## src/rtl/sonic_motion_anim_ctrl_pkg.sv

```systemverilog
// Shared types and widths for the player sprite animation sequencer.
// Optional double jump is enabled by defining SONIC_DOUBLE_JUMP_EN.
package sonic_anim_pkg;

    typedef enum logic [1:0] {
        IDLE = 2'd0,
        RUN  = 2'd1,
        JUMP = 2'd2
    } anim_state_t;

    localparam int unsigned ROW_IDLE = 0;
    localparam int unsigned ROW_RUN  = 1;
    localparam int unsigned ROW_JUMP = 2;

    localparam int unsigned IDX_W = 2;
    localparam int unsigned DIV_W = 4;
    localparam int unsigned OFS_W = 10;
    localparam int unsigned POS_W = 12;
    localparam int unsigned VEL_W = 8;

    // Clamp a signed height to the 0..1023 screen displacement range
    function automatic logic [OFS_W-1:0] sat_pos(input logic signed [POS_W-1:0] p);
        logic [OFS_W-1:0] r;
        if (p[POS_W-1]) begin
            r = '0;
        end else if (|p[POS_W-2:OFS_W]) begin
            r = '1;
        end else begin
            r = p[OFS_W-1:0];
        end
        return r;
    endfunction

endpackage

```

## src/rtl/sonic_motion_anim_ctrl_if.sv

```systemverilog
// Key inputs and sprite offset outputs of the animation sequencer.
interface sonic_motion_anim_ctrl_if;
    import sonic_anim_pkg::*;

    logic             frame_tick;
    logic             key_left;
    logic             key_right;
    logic             key_jump;
    logic [OFS_W-1:0] sprite_offset_x;
    logic [OFS_W-1:0] sprite_offset_y;
    logic [OFS_W-1:0] jump_pos_y;
    logic             facing_left;
    logic [1:0]       anim_state;

    modport master (
        output frame_tick, key_left, key_right, key_jump,
        input  sprite_offset_x, sprite_offset_y, jump_pos_y, facing_left, anim_state
    );

    modport slave (
        input  frame_tick, key_left, key_right, key_jump,
        output sprite_offset_x, sprite_offset_y, jump_pos_y, facing_left, anim_state
    );
endinterface

```

## src/rtl/sonic_motion_anim_ctrl_jump_physics.sv

```systemverilog
// Vertical jump integrator: height/velocity registers, landing detect and
// saturated screen displacement.
module sonic_jump_physics
    import sonic_anim_pkg::*;
#(
    parameter int JUMP_VEL = 12,
    parameter int GRAVITY  = 1
) (
    input  logic             vga_clk,
    input  logic             reset_n,
    input  logic             step,
    input  logic             launch,
    input  logic             reload,
    output logic             land_c,
    output logic [OFS_W-1:0] jump_pos_y
);

    logic signed [POS_W-1:0] pos_q, pos_n, pos_sum;
    logic signed [VEL_W-1:0] vel_q, vel_n;

    assign pos_sum = pos_q + POS_W'(vel_q);
    // Touchdown: falling and the next height would reach or pass the ground
    assign land_c  = step && vel_q[VEL_W-1] && (pos_sum[POS_W-1] || (pos_sum == '0));

    always_comb begin
        pos_n = pos_q;
        vel_n = vel_q;
        if (launch) begin
            pos_n = '0;
            vel_n = VEL_W'(JUMP_VEL);
        end else if (land_c) begin
            pos_n = '0;
            vel_n = '0;
        end else if (reload) begin
            vel_n = VEL_W'(JUMP_VEL);
        end else if (step) begin
            pos_n = pos_sum;
            vel_n = vel_q - VEL_W'(GRAVITY);
        end
    end

    always_ff @(posedge vga_clk or negedge reset_n) begin
        if (!reset_n) begin
            pos_q      <= '0;
            vel_q      <= '0;
            jump_pos_y <= '0;
        end else begin
            pos_q      <= pos_n;
            vel_q      <= vel_n;
            jump_pos_y <= sat_pos(pos_n);
        end
    end

endmodule

```

## src/rtl/sonic_motion_anim_ctrl.sv

```systemverilog
// Per-frame idle/run/jump sequencer producing sprite-sheet offsets, facing and
// jump height. Define SONIC_DOUBLE_JUMP_EN to allow one extra jump in the air.
module sonic_motion_anim_ctrl
    import sonic_anim_pkg::*;
#(
    parameter int unsigned FRAME_W  = 18,
    parameter int unsigned FRAME_H  = 32,
    parameter int          JUMP_VEL = 12,
    parameter int          GRAVITY  = 1,
    parameter int unsigned RUN_DIV  = 4,
    parameter int unsigned SPIN_DIV = 2
) (
    input logic                     vga_clk,
    input logic                     reset_n,
    sonic_motion_anim_ctrl_if.slave bus
);

    anim_state_t      state_q, state_n;
    logic [DIV_W-1:0] div_q, div_n;
    logic [IDX_W-1:0] idx_q, idx_n;
    logic             facing_q, facing_n;
    logic             key_jump_q;
    logic             jump_req_q, jump_req_n;
    logic [OFS_W-1:0] ofs_x_q, ofs_x_n;
    logic [OFS_W-1:0] ofs_y_q, ofs_y_n;
    logic             jump_edge, req, dir, step;
    logic             launch, reload, land_c, air_ok;
    logic [OFS_W-1:0] jump_pos_y;

    assign jump_edge = bus.key_jump && !key_jump_q;
    assign req       = jump_req_q || jump_edge;
    assign dir       = bus.key_left ^ bus.key_right;
    assign step      = bus.frame_tick && (state_q == JUMP);

`ifdef SONIC_DOUBLE_JUMP_EN
    logic air_jump_used_q;

    // One air jump per flight, re-armed on touchdown
    always_ff @(posedge vga_clk or negedge reset_n) begin
        if (!reset_n) begin
            air_jump_used_q <= 1'b0;
        end else if (land_c) begin
            air_jump_used_q <= 1'b0;
        end else if (reload) begin
            air_jump_used_q <= 1'b1;
        end
    end

    assign air_ok = !air_jump_used_q;
`else
    assign air_ok = 1'b0;
`endif

    always_comb begin
        state_n    = state_q;
        div_n      = div_q;
        idx_n      = idx_q;
        facing_n   = facing_q;
        jump_req_n = jump_req_q || jump_edge;
        launch     = 1'b0;
        reload     = 1'b0;

        if (bus.frame_tick) begin
            jump_req_n = 1'b0;
            if (bus.key_left && !bus.key_right) begin
                facing_n = 1'b1;
            end else if (bus.key_right && !bus.key_left) begin
                facing_n = 1'b0;
            end

            case (state_q)
                IDLE: begin
                    if (req) begin
                        state_n = JUMP;
                        launch  = 1'b1;
                        div_n   = '0;
                        idx_n   = '0;
                    end else if (dir) begin
                        state_n = RUN;
                        div_n   = '0;
                        idx_n   = '0;
                    end
                end
                RUN: begin
                    if (req) begin
                        state_n = JUMP;
                        launch  = 1'b1;
                        div_n   = '0;
                        idx_n   = '0;
                    end else if (!dir) begin
                        state_n = IDLE;
                        div_n   = '0;
                        idx_n   = '0;
                    end else if (div_q == DIV_W'(RUN_DIV - 1)) begin
                        div_n = '0;
                        idx_n = idx_q + IDX_W'(1);
                    end else begin
                        div_n = div_q + DIV_W'(1);
                    end
                end
                JUMP: begin
                    if (land_c) begin
                        state_n = dir ? RUN : IDLE;
                        div_n   = '0;
                        idx_n   = '0;
                    end else if (req && air_ok) begin
                        reload = 1'b1;
                        div_n  = '0;
                        idx_n  = '0;
                    end else if (div_q == DIV_W'(SPIN_DIV - 1)) begin
                        div_n = '0;
                        idx_n = idx_q + IDX_W'(1);
                    end else begin
                        div_n = div_q + DIV_W'(1);
                    end
                end
                default: begin
                    state_n = IDLE;
                    div_n   = '0;
                    idx_n   = '0;
                end
            endcase
        end

        // Sheet row follows the state, column follows the frame index
        ofs_x_n = '0;
        ofs_y_n = OFS_W'(ROW_IDLE * FRAME_H);
        case (state_n)
            RUN: begin
                ofs_x_n = OFS_W'(idx_n) * OFS_W'(FRAME_W);
                ofs_y_n = OFS_W'(ROW_RUN * FRAME_H);
            end
            JUMP: begin
                ofs_x_n = OFS_W'(idx_n) * OFS_W'(FRAME_W);
                ofs_y_n = OFS_W'(ROW_JUMP * FRAME_H);
            end
            default: ;
        endcase
    end

    always_ff @(posedge vga_clk or negedge reset_n) begin
        if (!reset_n) begin
            state_q    <= IDLE;
            div_q      <= '0;
            idx_q      <= '0;
            facing_q   <= 1'b0;
            key_jump_q <= 1'b0;
            jump_req_q <= 1'b0;
            ofs_x_q    <= '0;
            ofs_y_q    <= '0;
        end else begin
            state_q    <= state_n;
            div_q      <= div_n;
            idx_q      <= idx_n;
            facing_q   <= facing_n;
            key_jump_q <= bus.key_jump;
            jump_req_q <= jump_req_n;
            ofs_x_q    <= ofs_x_n;
            ofs_y_q    <= ofs_y_n;
        end
    end

    sonic_jump_physics #(
        .JUMP_VEL (JUMP_VEL),
        .GRAVITY  (GRAVITY)
    ) u_physics (
        .vga_clk    (vga_clk),
        .reset_n    (reset_n),
        .step       (step),
        .launch     (launch),
        .reload     (reload),
        .land_c     (land_c),
        .jump_pos_y (jump_pos_y)
    );

    assign bus.sprite_offset_x = ofs_x_q;
    assign bus.sprite_offset_y = ofs_y_q;
    assign bus.jump_pos_y      = jump_pos_y;
    assign bus.facing_left     = facing_q;
    assign bus.anim_state      = state_q;

endmodule

```

## src/flat_wrapper.sv

```systemverilog
// flat-port wrapper written by rule: the top's interface ports become plain ports
module sonic_motion_anim_ctrl_flat import sonic_anim_pkg::*;
#(
    parameter int unsigned FRAME_W  = 18,
    parameter int unsigned FRAME_H  = 32,
    parameter int          JUMP_VEL = 12,
    parameter int          GRAVITY  = 1,
    parameter int unsigned RUN_DIV  = 4,
    parameter int unsigned SPIN_DIV = 2
)
  (vga_clk, reset_n, bus_frame_tick, bus_key_left, bus_key_right, bus_key_jump, bus_sprite_offset_x, bus_sprite_offset_y, bus_jump_pos_y, bus_facing_left, bus_anim_state);
  sonic_motion_anim_ctrl_if bus_i ();
  input logic vga_clk;
  input logic reset_n;
  input wire logic [$bits(bus_i.frame_tick)-1:0] bus_frame_tick;
  input wire logic [$bits(bus_i.key_left)-1:0] bus_key_left;
  input wire logic [$bits(bus_i.key_right)-1:0] bus_key_right;
  input wire logic [$bits(bus_i.key_jump)-1:0] bus_key_jump;
  output wire logic [$bits(bus_i.sprite_offset_x)-1:0] bus_sprite_offset_x;
  output wire logic [$bits(bus_i.sprite_offset_y)-1:0] bus_sprite_offset_y;
  output wire logic [$bits(bus_i.jump_pos_y)-1:0] bus_jump_pos_y;
  output wire logic [$bits(bus_i.facing_left)-1:0] bus_facing_left;
  output wire logic [$bits(bus_i.anim_state)-1:0] bus_anim_state;
  assign bus_i.frame_tick = bus_frame_tick;
  assign bus_i.key_left = bus_key_left;
  assign bus_i.key_right = bus_key_right;
  assign bus_i.key_jump = bus_key_jump;
  assign bus_sprite_offset_x = bus_i.sprite_offset_x;
  assign bus_sprite_offset_y = bus_i.sprite_offset_y;
  assign bus_jump_pos_y = bus_i.jump_pos_y;
  assign bus_facing_left = bus_i.facing_left;
  assign bus_anim_state = bus_i.anim_state;
  sonic_motion_anim_ctrl #(.FRAME_W(FRAME_W), .FRAME_H(FRAME_H), .JUMP_VEL(JUMP_VEL), .GRAVITY(GRAVITY), .RUN_DIV(RUN_DIV), .SPIN_DIV(SPIN_DIV)) u_core (.vga_clk(vga_clk), .reset_n(reset_n), .bus(bus_i));
endmodule
```

## config.mk

```make
export PLATFORM = ihp-sg13g2
export DESIGN_NAME = sonic_motion_anim_ctrl_flat
export DESIGN_NICKNAME = d
export VERILOG_FILES = /design/src/rtl/sonic_motion_anim_ctrl_pkg.sv /design/src/rtl/sonic_motion_anim_ctrl_if.sv /design/src/rtl/sonic_motion_anim_ctrl_jump_physics.sv /design/src/rtl/sonic_motion_anim_ctrl.sv /design/src/flat_wrapper.sv
export SDC_FILE = /design/constraint.sdc
export NUM_CORES = 1
export LEC_CHECK = 0
export BUFFER_PORTS_ARGS = -buffer_cell sg13g2_buf_1
export CORE_UTILIZATION = 50
export DETAILED_ROUTE_END_ITERATION = 10
export GPL_TIMING_DRIVEN = 0
export HOLD_SLACK_MARGIN = 0.12
export PLACE_DENSITY = 0.82
export REMOVE_ABC_BUFFERS = 1
export SYNTH_ARGS = -nofsm -noshare
export SYNTH_HDL_FRONTEND = slang
export SYNTH_SLANG_ARGS = --single-unit
```

## constraint.sdc

```tcl
create_clock -name vga_clk -period 5.93 [get_ports vga_clk]
set_input_delay 1.186 -clock vga_clk [delete_from_list [all_inputs] [get_ports vga_clk]]
set_output_delay 1.186 -clock vga_clk [all_outputs]
set_load 0.02 [all_outputs]
```

== After elaboration in Yosys (flattened, before gate mapping) ==
Index checks and enable logic that the tools add are counted.

* Register bits: 55
* Word-level logic and storage cells: 84
* Output and inout bits: 33
* Bits of input ports: 6

* Add/subtract/negate cells: 4
* Multipliers: 1
* Equal/unequal tests: 7
* Multiplexer cells: 41
* Bitwise logic cells: 1
* Reduce and logical (&&, ||, !) cells: 19

{| class="wikitable"
|+ Operator list
! operator !! number
|-
| $mux 12 || 3
|-
| $mux 2 || 14
|-
| $mux 4 || 7
|-
| $mux 8 || 3
|-
| $mux 10 || 2
|-
| $pmux 7 s2 || 1
|-
| $add 12x8->12 || 1
|-
| $logic_not 12->1 || 1
|-
| $pmux 2 s3 || 2
|-
| $pmux 4 s3 || 1
|-
| $sub 8x2->8 const B || 1
|-
| $mux 1 || 7
|-
| $mux 7 || 1
|-
| $logic_and 1x1->1 || 6
|-
| $mul 2x4->6 const B || 1
|-
| $add 4x1->4 const B || 1
|-
| $eq 2x1->1 const B || 2
|-
| $eq 2x2->1 const B || 2
|-
| $eq 4x1->1 const B || 1
|-
| $eq 4x2->1 const B || 1
|-
| $reduce_and 2->1 || 2
|-
| $reduce_or 2->1 || 2
|-
| $logic_not 1->1 || 3
|-
| $ne 3x1->1 const B || 1
|-
| other kinds (6) || 7
|}

== Depth between registers and ports, before layout ==
Gate-level depths: netlist of run 1.

* Depth after elaboration: 10
* Mapped depth: 14
* Mapped depth without buffers: 10

== Modules after synthesis ==
A second synthesis of run 1 with hierarchy kept.

* Cell total of the unflattened synthesis: 410
* Area, all modules: 6085.3 um2

{| class="wikitable"
|+ By module, submodules not included
! module !! cells each !! sequential area each (um2) !! times used !! area an instance (um2)
|-
| sonic_jump_physics || 294 || 1469.7 || 1 || 4472.3
|-
| sonic_motion_anim_ctrl || 116 || 734.8 || 1 || 1613.0
|}

== Least setup slack after synthesis of run 1 ==
No wires, ideal clock.

* Path kind: input to register
* From: input port bus_key_jump
* To: register u_core.ofs_x_q[5], in the netlist u_core.bus.sprite_offset_x[5]
* Path buffers: 0
* Stages: 9
* Setup time: 0.128 ns
* Arrival: 2.198 ns
* Required time: 5.802 ns
* Setup slack: 3.604 ns
* Cell sequence: a21o_1 nor2_1 inv_1 nor3_1 o21ai_1 a221oi_1 o21ai_1 a21o_1 a22oi_1

* Cells in the longest elaborated chain, start to end: 8
* Elaborated cells between the ends (all ways): 15
* Classes of those cells: 1 x mul; 2 x eq/ne; 9 x mux; 3 x reduce/logical

{| class="wikitable"
|+ Ends and longest elaborated chain
! item !! RTL line !! text
|-
| from (decl) || flat_wrapper.sv:18 || <nowiki>input wire logic [$bits(bus_i.key_jump)-1:0] bus_key_jump;</nowiki>
|-
| $logic_and 1x1->1 (*) || sonic_motion_anim_ctrl.sv:30 || <nowiki>assign jump_edge = bus.key_jump && !key_jump_q;</nowiki>
|-
| $logic_or 1x1->1 (*) || sonic_motion_anim_ctrl.sv:31 || <nowiki>assign req = jump_req_q || jump_edge;</nowiki>
|-
| branches (longest 5 deep; another with $mul 2x4->6) || -- ||
|-
| $mux 7 (*) || -- ||
|-
| to (signal assigned) || sonic_motion_anim_ctrl.sv:158 || <nowiki>ofs_x_q <= ofs_x_n;</nowiki>
|-
| to (decl) || sonic_motion_anim_ctrl.sv:24 || <nowiki>logic [OFS_W-1:0] ofs_x_q, ofs_x_n;</nowiki>
|}

Mark *: on every way between the ends.
A chain may end at the register's enable or synchronous reset.

== Final worst setup path of run 1 ==
* From: register u_core.u_physics.vel_q[2]
* To: register u_core.u_physics.jump_pos_y[0]

* Cells in the longest elaborated chain, start to end: 8
* Elaborated cells between the ends (all ways): 9
* Classes of those cells: 1 x add/sub; 5 x mux; 3 x reduce/logical

{| class="wikitable"
|+ Ends and longest elaborated chain
! item !! RTL line !! text
|-
| from (decl) || sonic_motion_anim_ctrl_jump_physics.sv:19 || <nowiki>logic signed [VEL_W-1:0] vel_q, vel_n;</nowiki>
|-
| from (signal assigned) || sonic_motion_anim_ctrl_jump_physics.sv:49 || <nowiki>vel_q <= vel_n;</nowiki>
|-
| $add 12x8->12 (*) || sonic_motion_anim_ctrl_jump_physics.sv:21 || <nowiki>assign pos_sum = pos_q + POS_W'(vel_q);</nowiki>
|-
| $logic_not 12->1 || sonic_motion_anim_ctrl_jump_physics.sv:23 || <nowiki>assign land_c = step && vel_q[VEL_W-1] && (pos_sum[POS_W-1] || (pos_sum == '0));</nowiki>
|-
| $logic_or 1x1->1 || sonic_motion_anim_ctrl_jump_physics.sv:23 ||
|-
| $logic_and 1x1->1 || sonic_motion_anim_ctrl_jump_physics.sv:23 ||
|-
| $mux 12 (*) || sonic_motion_anim_ctrl_jump_physics.sv:31 || <nowiki>end else if (land_c) begin</nowiki>
|-
| $mux 12 (*) || sonic_motion_anim_ctrl_jump_physics.sv:28 || <nowiki>if (launch) begin</nowiki>
|-
| $mux 10 || sonic_motion_anim_ctrl_pkg.sv:26 || <nowiki>end else if (|p[POS_W-2:OFS_W]) begin</nowiki>
|-
| $mux 10 (*) || sonic_motion_anim_ctrl_pkg.sv:24 || <nowiki>if (p[POS_W-1]) begin</nowiki>
|-
| to (signal assigned) || sonic_motion_anim_ctrl_jump_physics.sv:50 || <nowiki>jump_pos_y <= sat_pos(pos_n);</nowiki>
|-
| to (decl) || sonic_motion_anim_ctrl_jump_physics.sv:15 || <nowiki>output logic [OFS_W-1:0] jump_pos_y</nowiki>
|}

Mark *: on every way between the ends. The rest lies on a longest branch, timed or not.

==> key figures, run 1 <==
Power and ir drop
  – Leak: 305 nW
  – Switching share of power: 0.360
  – Int Pwr: 0.000890 W
  – Max VDD drop: 2.37 mV
  – Part of the power in registers: 0.473
  – Clock power share: 0.089
  – Comb pwr share: 0.437
  – Sw power: 0.000500 W
  – Power per cell area: 249 nW/µm²

Global route
  – Remaining global-route overflow: 0
  – Vias in the first global route: 2450
  – Largest net degree at the start of global routing: 9
  – Metal2 Use GR: 0.183
  – Gr usage total: 0.0689
  – First-pass GRT wire length: 15200 µm
  – Initial antenna violation count: 0
  – Metal4 Track Usage GR: 0.00122
  – Global routing's busiest layer: Metal2
  – GRT Metal3 Usage: 0.102

Worst hold path
  – Hold Crit Class: reg -> reg

Routing
  – First DRT Iteration DRCs: 216
  – DRT antenna net count: 0
  – Metal3 WL: 3800 µm
  – First-pass DRT Iterations: 5
  – Total wire length: 9190 µm
  – WL per Instance: 22.9 µm
  – Metal2 WL: 4750 µm
  – Vias post-DR: 2582
  – Vias per cell: 6.42
  – Residual DRC count: 0
  – DR WL Metal4: 630 µm

Worst setup path
  – R2R setup slack: 3020 ps
  – Depth of the most critical reg-to-reg path: 14
  – Critical path arrival: 3010 ps
  – CP Launch Type: register
  – Origin of the critical flop-to-flop path: u_core.u_physics.vel_q[2]
  – CP most frequent cell: buf_1
  – CP max stage delay: 280 ps
  – CP required: 6030 ps
  – Reg2reg end: u_core.u_physics.jump_pos_y[0]
  – CP Cell Sequence: buf_1 > a221oi_1 > nor4_2 > a221oi_1 > nor2_1 > nand3b_1 > a221oi_1 > a21o_1 > a21o_2 > buf_1 > buf_1 > nand2b_2 > buf_1 > a21oi_2
  – Worst Setup Path Type: reg -> reg
  – Slowest CP cell: a221oi_1
  – CP max FO: 8
  – Critical Path End: u_core.u_physics.jump_pos_y[0]
  – CP startpoint: u_core.u_physics.vel_q[2]
  – Critical Path End Type: register

Clock network
  – Sink Count: 45
  – Post-cts resize count: 0
  – Hold-fix buffers, CTS: 0
  – CTS tree: built
  – CTS buffer count: 9
  – Clock slew at reported path FFs: 50 ps
  – Root Buffer: buf_4
  – Setup Buffers After CTS: 0
  – Max clock buf depth: 2
  – H-tree depth: 3
  – Skew-Pair Late Insertion Delay: 230 ps

Die
  – Die height: 138 µm
  – Initial core utilization: 0.528
  – Die area: 19100 µm²
  – Site Rows: 26
  – Core area: 10100 µm²
  – Number of top-level pins: 39
  – N_taps: 0
  – Die span in x: 138 µm

Placement
  – Post-DP HPWL: 7340 µm
  – Placed cell area: 5430 µm²
  – PortBufs: 24
  – GP Congestion: 0.484

STA
  – Fmax: 344 MHz
  – Slew margin rel.: 0.840
  – Setup TNS: 0 ps
  – Final Max Slew Viols: 0
  – Final min period: 2910 ps
  – Worst-Margin Slew: 402 ps
  – Final Hold Viols: 0
  – Final Skew: 5.45 ps
  – Final Setup Violations: 0
  – Fin crit share: 0.491
  – Max-fanout violation count: 0
  – Unrepaired setup endpoints after global routing: false

Final layout
  – Multi-input gate area: 2640 µm²
  – Most frequent cells in the layout: 51 x buf_1, 47 x nor2_1, 45 x dfrbpq_1
  – Fill count: 575
  – Register area: 2200 µm²
  – Nets: 407
  – Diodes inserted: 0
  – Layout area overhead: 4.70%
  – Design Area, Final: 5580 µm²
  – Commonest non-fill, non-tap cell in the layout: buf_1
  – Share of cells above drive strength 1: 0.0647

Synth
  – Dominant cell type by area after synthesis: dfrbpq_1
  – Post-synth top flop: dfrbpq_1
  – Cells after Synth: 361
  – Mean Syn Cell Area: 14.8 µm²
  – Yosys reg bits: 45
  – Post-synthesis sequential area ratio: 0.414
  – Post-synth top area share: 0.414
  – Top post-synthesis cells by area: dfrbpq_1 41%, nor2_1 6.4%, xnor2_1 5.2%, o21ai_1 4.4%, nand2_1 3.7%
  – Synth warn: 1
  – Synthesized cell area: 5330 µm²
  – Yosys cell types: 34

Run status
  – Status: finished clean

Flow run
  – Max_cap viols: 0
[cell families (layout without fill, tap and decap cells)]
kind of cell           Yosys count  count (layout)  synth area share
AND/OR/NAND/NOR                140             140             0.228
AO/OA/AOI/OAI                   88              88             0.181
buffers and inverters           56              84            0.0892
flip-flops                      45              45             0.414
XOR/XNOR                        29              29            0.0790
multiplexers                     2               2           0.00681
other                            1              14           0.00136
[area by class of cell]
type | count | area share
Clock buffer | 9 | 0.0234
Clock inverter | 3 | 0.00293
Inverter | 21 | 0.0205
Multi-Input combinational cell | 259 | 0.473
Sequential cell | 45 | 0.395
Tie cell | 14 | 0.0182
Timing Repair Buffer | 51 | 0.0663
[stage by stage]
stage | cells | hold WS, ps | utilization | setup slack (ps) | power, W
3_3_place_gp | 363 | 314 | 0.519 | 3070 | 0.00122
4_1_cts | 402 | 334 | 0.553 | 3030 | 0.00139
2_1_floorplan | 339 | 294 | - | 3600 | 0.00110
5_1_grt | 402 | 360 | 0.553 | 2760 | 0.00149
3_5_place_dp | 390 | 323 | 0.538 | 2850 | 0.00127
6_report | 402 | 330 | 0.553 | 3020 | 0.00139
[sequential cells by signal, summed over array words and instances (netlist names), 2 cells and up]
signal,count
u_core.u_physics.vel_q,8
u_core.idx_q,2
u_core.bus.sprite_offset_y,2
u_core.u_physics.jump_pos_y,10
u_core.div_q,4
u_core.bus.anim_state,2
u_core.u_physics.pos_q,12
u_core.bus.sprite_offset_x,2
[synthesized netlist by cell type, types with 3 or more instances]
library cell and instances:
nor2_1 47, dfrbpq_1 45, nand2_1 27, o21ai_1 26, buf_1 23, inv_1 21
a21oi_1 19, xnor2_1 19, a22oi_1 13, a21oi_2 11, and2_1 11, nor3_1 11
a21o_1 10, nand3_1 10, xor2_1 10, a221oi_1 8, nor2b_1 6, buf_4 5
or2_1 5, or3_1 5, buf_8 4, nand2b_1 4, nand3b_1 4, buf_2 3
[worst min-delay path by stage]
stage | from | end | slack (ps) | cells past startpoint
finish | u_core.idx_q[1] | u_core.idx_q[1] | 330 | 2
global route | u_core.idx_q[1] | u_core.idx_q[1] | 360 | 2
CTS | u_core.idx_q[1] | u_core.idx_q[1] | 330 | 2
detailed placement | u_core.idx_q[1] | u_core.idx_q[1] | 320 | 2
global placement | u_core.idx_q[1] | u_core.idx_q[1] | 310 | 2
floorplan | u_core.idx_q[1] | u_core.idx_q[1] | 290 | 2
[layer usage]
layer   part of all wire  vias to the layer above
Metal1                 -                     1314
Metal2              0.52                     1129
Metal3              0.41                      136
Metal4             0.069                        3
Metal5            0.0013                        -
[power groups by stage]
stage	registers, W	logic [W]	clock network [W]
after CTS	0.000658	0.000605	0.000128
final	0.000659	0.000608	0.000124
after detailed placement	0.000663	0.000603	0
after global placement	0.000696	0.000522	0
after global routing	0.000671	0.000677	0.000139
after floorplan	0.000704	0.000401	0
[critical path, delay by kind of cell, from the launching register on]
family	cells	cell delay, ps
and+or+nand+nor	4	540
AOI/OAI and AO/OA	6	1240
DFF	1	190
buffers and inverters	4	810
Power figures use the tool's default switching activity.
==> inputs of run 2 (changes only) <==
--- a/config.mk
+++ b/config.mk
@@ -5,12 +5,13 @@
 export SDC_FILE = /design/constraint.sdc
 export NUM_CORES = 1
 export LEC_CHECK = 0
+export ABC_AREA = 1
 export BUFFER_PORTS_ARGS = -buffer_cell sg13g2_buf_1
 export CORE_UTILIZATION = 50
 export DETAILED_ROUTE_END_ITERATION = 10
 export GPL_TIMING_DRIVEN = 0
 export HOLD_SLACK_MARGIN = 0.12
-export PLACE_DENSITY = 0.82
+export PLACE_DENSITY = 0.83
 export REMOVE_ABC_BUFFERS = 1
 export SYNTH_ARGS = -nofsm -noshare
 export SYNTH_HDL_FRONTEND = slang
==> constraint.sdc (replaced) <==
create_clock -name vga_clk -period 2.7 [get_ports vga_clk]
set_input_delay 0.54 -clock vga_clk [delete_from_list [all_inputs] [get_ports vga_clk]]
set_output_delay 0.54 -clock vga_clk [all_outputs]
set_load 0.02 [all_outputs]
==> key figures, run 2 <==
Synth
  – Synth top cells by count: 50 x nand2_1, 45 x dfrbpq_1, 38 x inv_1, 32 x nor2_1, 23 x a21oi_1
  – Mean Syn Cell Area: 14.2 µm² (-3.6%)
  – Synth warn: 1 (unchanged)
  – Most numerous cell in the Yosys netlist: nand2_1
  – Yosys cell types: 29 (-15%)
  – Synthesized cell area: 4810 µm² (-9.7%)
  – Top post-synthesis cells by area: dfrbpq_1 46%, nand2_1 7.5%, nor2_1 4.8%, nor2_2 4.8%, a21oi_1 4.3%
  – Post-synthesis sequential area ratio: 0.458 (+0.0446)
  – Post-synth top area share: 0.458 (+0.0446)
  – Dominant cell type by area after synthesis: dfrbpq_1
  – Post-synthesis xor/xnor area fraction: 0.0694 (-0.00959)
  – Largest family of logic cells by synthesized area: simple AND/OR/NAND/NOR gates
  – Post-synth top flop: dfrbpq_1
  – Cells after Synth: 338 (-6.4%)
  – Post-synthesis mux area share: 0 (-0.00681)
  – Simple-gate share of the synthesized area: 0.301 (+0.0729)
  – Yosys reg bits: 45 (unchanged)
  – Compound-gate portion of the synthesized area: 0.0777 (-0.104)

Worst setup path
  – CP required: 2810 ps (-3220 ps)
  – CP max FO: 8 (unchanged)
  – Critical Path End Type: register
  – CP Launch Type: register
  – Worst Setup Path Type: reg -> reg
  – CP most frequent cell: nand2_2
  – CP max stage delay: 260 ps (-20 ps)
  – Reg2reg end: u_core.u_physics.jump_pos_y[0]
  – Slowest CP cell: dfrbpq_1
  – Origin of the critical flop-to-flop path: u_core.u_physics.vel_q[2]
  – R2R setup slack: 240 ps (-2780 ps)
  – Critical path arrival: 2570 ps (-440 ps)
  – Depth of the most critical reg-to-reg path: 23 (+9)
  – CP Cell Sequence: inv_4 > nand2_2 > nand2_1 > nor2_1 > nand2_1 > nand2_2 > nand2_2 > nand2b_2 > nand3_1 > nor2b_1 > nor3_2 > nand2_1 > nor2_1 > nand3_1 > nand2_2 > nand3_1 > nand2_2 > buf_1 > buf_2 > nor2_2 > buf_2 > nor2_1 > nor2_1

Final layout
  – Non-filler instance count after layout: 385 (-4.2%)
  – Design Area, Final: 5170 µm² (-7.3%)
  – Biggest register: u_core.u_physics.pos_q
  – Commonest non-fill, non-tap cell in the layout: nand2_1
  – Nets: 390 (-4.2%)
  – Max reg flops: 12 (unchanged)
  – Multi-input gate area: 2160 µm² (-18%)
  – Share of cells above drive strength 1: 0.145 (+0.0808)
  – Layout area overhead: 7.58%
  – Register area: 2200 µm² (unchanged)
  – Biggest regs: u_core.u_physics.pos_q (12), u_core.u_physics.jump_pos_y (10), u_core.u_physics.vel_q (8)
  – Fill count: 518 (-9.9%)
  – Finished Core Util: 0.562 (+0.00931)
  – Diodes inserted: 0 (unchanged)
  – Most frequent cells in the layout: 50 x nand2_1, 45 x dfrbpq_1, 41 x inv_1, 41 x buf_1, 32 x nor2_1

Routing
  – First-pass DRT Iterations: 4 (-1)
  – DR WL Metal4: 329 µm (-48%)
  – Metal2 WL: 4210 µm (-11%)
  – Vias post-DR: 2144 (-17%)
  – WL per Instance: 20.3 µm (-11%)
  – Vias per cell: 5.57 (-13%)
  – First DRT Iteration DRCs: 133 (-38%)
  – DRT antenna net count: 0 (unchanged)
  – Residual DRC count: 0 (unchanged)
  – Metal3 WL: 3220 µm (-15%)
  – Total wire length: 7800 µm (-15%)

STA
  – Fmax: 407 MHz (+18%)
  – Worst-Margin Slew: 350 ps (-52.4 ps)
  – Final Skew: 7.44 ps (+1.99 ps)
  – Final min period: 2460 ps (-454 ps)
  – Slew margin rel.: 0.860 (+0.0209)
  – Final Setup Violations: 0 (unchanged)
  – Final Hold Viols: 0 (unchanged)
  – Unrepaired setup endpoints after global routing: false
  – Max-fanout violation count: 0 (unchanged)
  – WHS: 303 ps (-27.0 ps)
  – Fin crit share: 0.909 (+0.419)
  – Final Max Slew Viols: 0 (unchanged)

Clock network
  – CTS tree: built
  – H-tree depth: 3 (unchanged)
  – Sink Count: 45 (unchanged)
  – Skew-Pair Late Insertion Delay: 230 ps (about the same)
  – Clock slew at reported path FFs: 50 ps (about the same)
  – Max clock buf depth: 2 (unchanged)
  – Root Buffer: buf_4
  – Hold-fix buffers, CTS: 0 (unchanged)
  – CTS buffer count: 9 (unchanged)

Placement
  – Placed cell area: 5010 µm² (-7.8%)
  – GP Congestion: 0.483 (-0.21%)
  – Cells after DPL: 371 (-4.9%)
  – PortBufs: 24 (unchanged)
  – Post-DP HPWL: 6170 µm (-16%)

Worst hold path
  – Hold Crit Class: reg -> reg
  – Worst Hold Path EP: u_core.bus.facing_left
  – Hold Path Depth: 2 (unchanged)
  – Min-delay src: u_core.bus.facing_left

Die
  – Die height: 133 µm (-3.7%)
  – Die span in x: 133 µm (-3.7%)
  – Number of top-level pins: 39 (unchanged)
  – Die area: 17700 µm² (-7.3%)
  – N_taps: 0 (unchanged)
  – Initial core utilization: 0.522 (-0.00549)
  – Core area: 9210 µm² (-8.8%)
  – Site Rows: 25 (-3.8%)

Global route
  – Remaining global-route overflow: 0 (unchanged)
  – Vias in the first global route: 2070 (-16%)
  – Initial antenna violation count: 0 (unchanged)
  – Largest net degree at the start of global routing: 9 (unchanged)
  – Gr usage total: 0.0649 (-0.00402)
  – First-pass GRT wire length: 12800 µm (-16%)

Power and ir drop
  – Leak: 274 nW (-10%)
  – Power per cell area: 533 nW/µm² (+110%)
  – Max VDD drop: 5.28 mV (+120%)

Run status
  – Status: finished clean

Flow run
  – Max_cap viols: 0 (unchanged)
==> run 2: cell types whose count changed after synthesis, moves of 13 or more <==
| cell | delta |
|---|---|
| nor2_1 | -15 |
| inv_1 | +17 |
| nand2_1 | +23 |
| nor2_2 | +20 |
| a22oi_1 | -13 |
==> run 2: report_power, final <==
part	switching, W	total, W	internal, W
Combinational	0.000668	0.00110	0.000436
Sequential	0.000117	0.00139	0.00127
Clock	0.000141	0.000267	0.000126
Total	0.000927	0.00276	0.00183
==> run 2: kinds of logic after synthesis <==
group,count (synthesis)
AOI/OAI and AO/OA,40
xor gates and xnor gates,23
buffers and inverters,64
DFF,45
other,1
and+or+nand+nor,165
==> run 2: worst max-delay path by stage <==
| stage | cells past startpoint | from | slack, ps | to |
|---|---|---|---|---|
| 2_1_floorplan | 20 | u_core.u_physics.vel_q[0] | 750 | u_core.u_physics.jump_pos_y[0] |
| 3_3_place_gp | 8 | bus_frame_tick | 150 | u_core.u_physics.jump_pos_y[0] |
| 3_5_place_dp | 14 | bus_frame_tick | -180 | u_core.u_physics.jump_pos_y[0] |
| 4_1_cts | 23 | u_core.u_physics.vel_q[2] | 4 | u_core.u_physics.jump_pos_y[0] |
| 5_1_grt | 22 | u_core.u_physics.vel_q[0] | 20 | u_core.u_physics.jump_pos_y[0] |
| 6_report | 23 | u_core.u_physics.vel_q[2] | 240 | u_core.u_physics.jump_pos_y[0] |
==> run 2: worst max-delay path: cells and delay by family, from the launching register on <==
family                 cells  cell delay (ps)
buffers and inverters      4              610
flip-flops                 1              260
AND/OR/NAND/NOR           19             1480
==> run 2: what timing repair did <==
| item | 4_1_cts | 5_1_grt |
|---|---|---|
| endpoints found under the setup margin | 0 | 9 |
| setup buffers | 0 | 2 |
| endpoints found under the hold margin | 0 | 0 |
| resized for setup | 0 | 3 |
==> run 2: metal layers <==
metal | up-vias | share of wire | track usage
Metal2 | 925 | 0.54 | 0.172
Metal5 | - | 0.0056 | 0
Metal3 | 55 | 0.41 | 0.0966
Metal4 | 5 | 0.042 | 0
Metal1 | 1159 | - | -
==> run 2: metrics by stage <==
step / setup slack [ps] / total power, W / setup TNS [ps]
CTS: 4.14 / 0.00276 / 0
finish: 244 / 0.00276 / 0
global placement: 154 / 0.00242 / 0
floorplan: 746 / 0.00223 / 0
global route: 19.4 / 0.00295 / 0
detailed placement: -184 / 0.00249 / -1210
==> run 2: area by class of cell <==
class                      instances  share of cell area
clock buffer                       9              0.0252
inverter                          42              0.0463
multi-input combinational        228               0.417
timing repair buffer              44              0.0628
sequential                        45               0.426
clock inverter                     3             0.00316
tie                               14              0.0196
==> inputs of run 3 (changes only) <==
--- a/config.mk
+++ b/config.mk
@@ -12,7 +12,6 @@
 export GPL_TIMING_DRIVEN = 0
 export HOLD_SLACK_MARGIN = 0.12
 export PLACE_DENSITY = 0.83
-export REMOVE_ABC_BUFFERS = 1
 export SYNTH_ARGS = -nofsm -noshare
 export SYNTH_HDL_FRONTEND = slang
 export SYNTH_SLANG_ARGS = --single-unit
==> key figures, run 3 (synthesis gave the netlist of run 2 again) <==
Final layout
  – Diodes inserted: 0 (unchanged)
  – Biggest register: u_core.u_physics.pos_q
  – Nets: 409 (+4.9%)
  – Commonest non-fill, non-tap cell in the layout: buf_1
  – Multi-input gate area: 2160 µm² (unchanged)
  – Max reg flops: 12 (unchanged)
  – Design Area, Final: 5350 µm² (+3.4%)
  – Most frequent cells in the layout: 58 x buf_1, 50 x nand2_1, 45 x dfrbpq_1
  – Share of cells above drive strength 1: 0.144 (-0.00189)
  – Finished Core Util: 0.581 (+0.0191)
  – Non-filler instance count after layout: 404 (+4.9%)
  – Biggest regs: u_core.u_physics.pos_q (12), u_core.u_physics.jump_pos_y (10), u_core.u_physics.vel_q (8)
  – Fill count: 515 (-0.58%)
  – Register area: 2200 µm² (unchanged)
  – Layout area overhead: 11.2%

STA
  – Setup TNS: 0 ps (unchanged)
  – Final Hold Viols: 0 (unchanged)
  – Final Skew: 4.60 ps (-2.84 ps)
  – Fin crit share: 0.885 (-0.0242)
  – WHS: 314 ps (+11.1 ps)
  – Fmax: 418 MHz (+2.7%)
  – Final Setup Violations: 0 (unchanged)
  – Final min period: 2390 ps (-65.3 ps)
  – Unrepaired setup endpoints after global routing: false
  – Max-fanout violation count: 0 (unchanged)
  – Worst-Margin Slew: 366 ps (+15.8 ps)
  – Final Max Slew Viols: 0 (unchanged)
  – Slew margin rel.: 0.854 (-0.00631)

Clock network
  – H-tree depth: 3 (unchanged)
  – Hold-fix buffers, CTS: 0 (unchanged)
  – Skew-Pair Late Insertion Delay: 230 ps (about the same)
  – Max clock buf depth: 2 (unchanged)
  – Clock slew at reported path FFs: 40 ps (about the same)
  – CTS buffer count: 9 (unchanged)
  – Sink Count: 45 (unchanged)
  – CTS tree: built
  – Root Buffer: buf_4

Run status
  – Status: finished clean

Placement
  – PortBufs: 24 (unchanged)
  – Cells after DPL: 392 (+5.7%)
  – GP Congestion: 0.521 (+7.9%)
  – Placed cell area: 5200 µm² (+3.9%)
  – Post-DP HPWL: 6630 µm (+7.5%)

Die
  – Die height: 133 µm (unchanged)
  – Initial core utilization: 0.522 (unchanged)
  – Number of top-level pins: 39 (unchanged)
  – Core area: 9210 µm² (unchanged)
  – Die area: 17700 µm² (unchanged)
  – Site Rows: 25 (unchanged)
  – Die span in x: 133 µm (unchanged)
  – N_taps: 0 (unchanged)

Routing
  – Total wire length: 8300 µm (+6.4%)
  – First DRT Iteration DRCs: 165 (+24%)
  – WL per Instance: 20.5 µm (+1.4%)
  – DRT antenna net count: 0 (unchanged)
  – Residual DRC count: 0 (unchanged)
  – Vias post-DR: 2230 (+4.0%)
  – Vias per cell: 5.52 (-0.88%)
  – First-pass DRT Iterations: 4 (unchanged)

Global route
  – First-pass GRT wire length: 13400 µm (+4.8%)
  – Remaining global-route overflow: 0 (unchanged)
  – Gr usage total: 0.0680 (+0.00311)
  – Vias in the first global route: 2163 (+4.5%)
  – Largest net degree at the start of global routing: 9 (unchanged)
  – Initial antenna violation count: 0 (unchanged)

Worst setup path
  – CP max stage delay: 260 ps (about the same)
  – Worst Setup Path Type: reg -> reg
  – Critical path arrival: 2500 ps (-70 ps)
  – CP Launch Type: register
  – CP Cell Sequence: inv_4 > nand2_2 > nand2_1 > nor2_1 > nand2_1 > nand2_2 > nand2_2 > nand2b_2 > nand3_1 > nand2b_2 > nand2_1 > xnor2_1 > nor2_1 > nand3_1 > nand2_2 > nand3_1 > nand2_2 > buf_2 > buf_8 > buf_1 > nor2_2 > nor2_2 > nor2_2
  – Slowest CP cell: dfrbpq_1
  – Critical Path End Type: register
  – CP max FO: 8 (unchanged)
  – CP required: 2810 ps (about the same)
  – CP most frequent cell: nand2_2

Power and ir drop
  – Part of the power in registers: 0.493 (-0.010)
  – Switching share of power: 0.338 (+0.00210)
  – Power per cell area: 526 nW/µm² (-1.3%)
  – Max VDD drop: 11.1 mV (+110%)
  – Clock power share: 0.099 (+0.002)
  – Int Pwr: 0.00186 W (+1.7%)
  – Sw power: 0.000952 W (+2.7%)
  – Comb pwr share: 0.408 (+0.008)
  – Leak: 266 nW (-3.0%)

Worst hold path
  – Hold Crit Class: reg -> reg

Flow run
  – Max_cap viols: 0 (unchanged)
==> run 3: cell count changes in the layout (fill, tap and decap cells not counted) <==
cell	before	now
buf_2	3	2
buf_1	41	58
buf_4	9	10
buf_8	0	2
==> run 3: cell type report <==
cell class	count	area share
Buffer	22	0.0376
Sequential cell	45	0.412
Timing Repair Buffer	41	0.0560
Tie cell	14	0.0190
Clock buffer	9	0.0244
Multi-Input combinational cell	228	0.403
Clock inverter	3	0.00305
Inverter	42	0.0448
==> run 3: critical path, delay by kind of cell, from the launching register on <==
family	cells	cell delay (ps)
xor gates and xnor gates	1	120
buffers and inverters	4	540
DFF	1	260
and+or+nand+nor	18	1380
==> run 3: per-stage QoR <==
stage / total power, W / setup slack [ps]
detailed placement: 0.00255 / 217
CTS: 0.00283 / 193
finish: 0.00282 / 310
global placement: 0.00248 / 629
global route: 0.00299 / 93.6
floorplan: 0.00227 / 924
==> run 3: power groups by stage <==
stage | sequential [W] | combinational, W | clock [W]
final | 0.00139 | 0.00115 | 0.000279
after global routing | 0.00141 | 0.00128 | 0.000310
after CTS | 0.00139 | 0.00115 | 0.000287
after detailed placement | 0.00140 | 0.00115 | 0
after global placement | 0.00139 | 0.00109 | 0
after floorplan | 0.00143 | 0.000842 | 0
==> run 3: what timing repair did <==
action | CTS | global route
resized for setup | 0 | 1
setup buffers | 0 | 0
endpoints found under the setup margin | 0 | 9
==> run 3: worst paths after layout <==
kind,start,to,slack [ps],cells past startpoint
setup / recovery,u_core.u_physics.vel_q[2],u_core.u_physics.jump_pos_y[2],310,23
setup reg to reg,u_core.u_physics.vel_q[2],u_core.u_physics.jump_pos_y[2],310,23
hold / removal,u_core.bus.facing_left,u_core.bus.facing_left,310,2
hold reg to reg,u_core.bus.facing_left,u_core.bus.facing_left,310,2
max in group asynchronous,reset_n,u_core.bus.sprite_offset_y[6],1360,5
min in group asynchronous,reset_n,u_core.u_physics.vel_q[7],620,2
==> run 3: per-layer routing <==
| metal | track usage | wire length [µm] |
|---|---|---|
| Metal5 | 0 | 1 |
| Metal4 | 0.00558 | 464 |
| Metal3 | 0.100 | 3410 |
| Metal2 | 0.176 | 4420 |
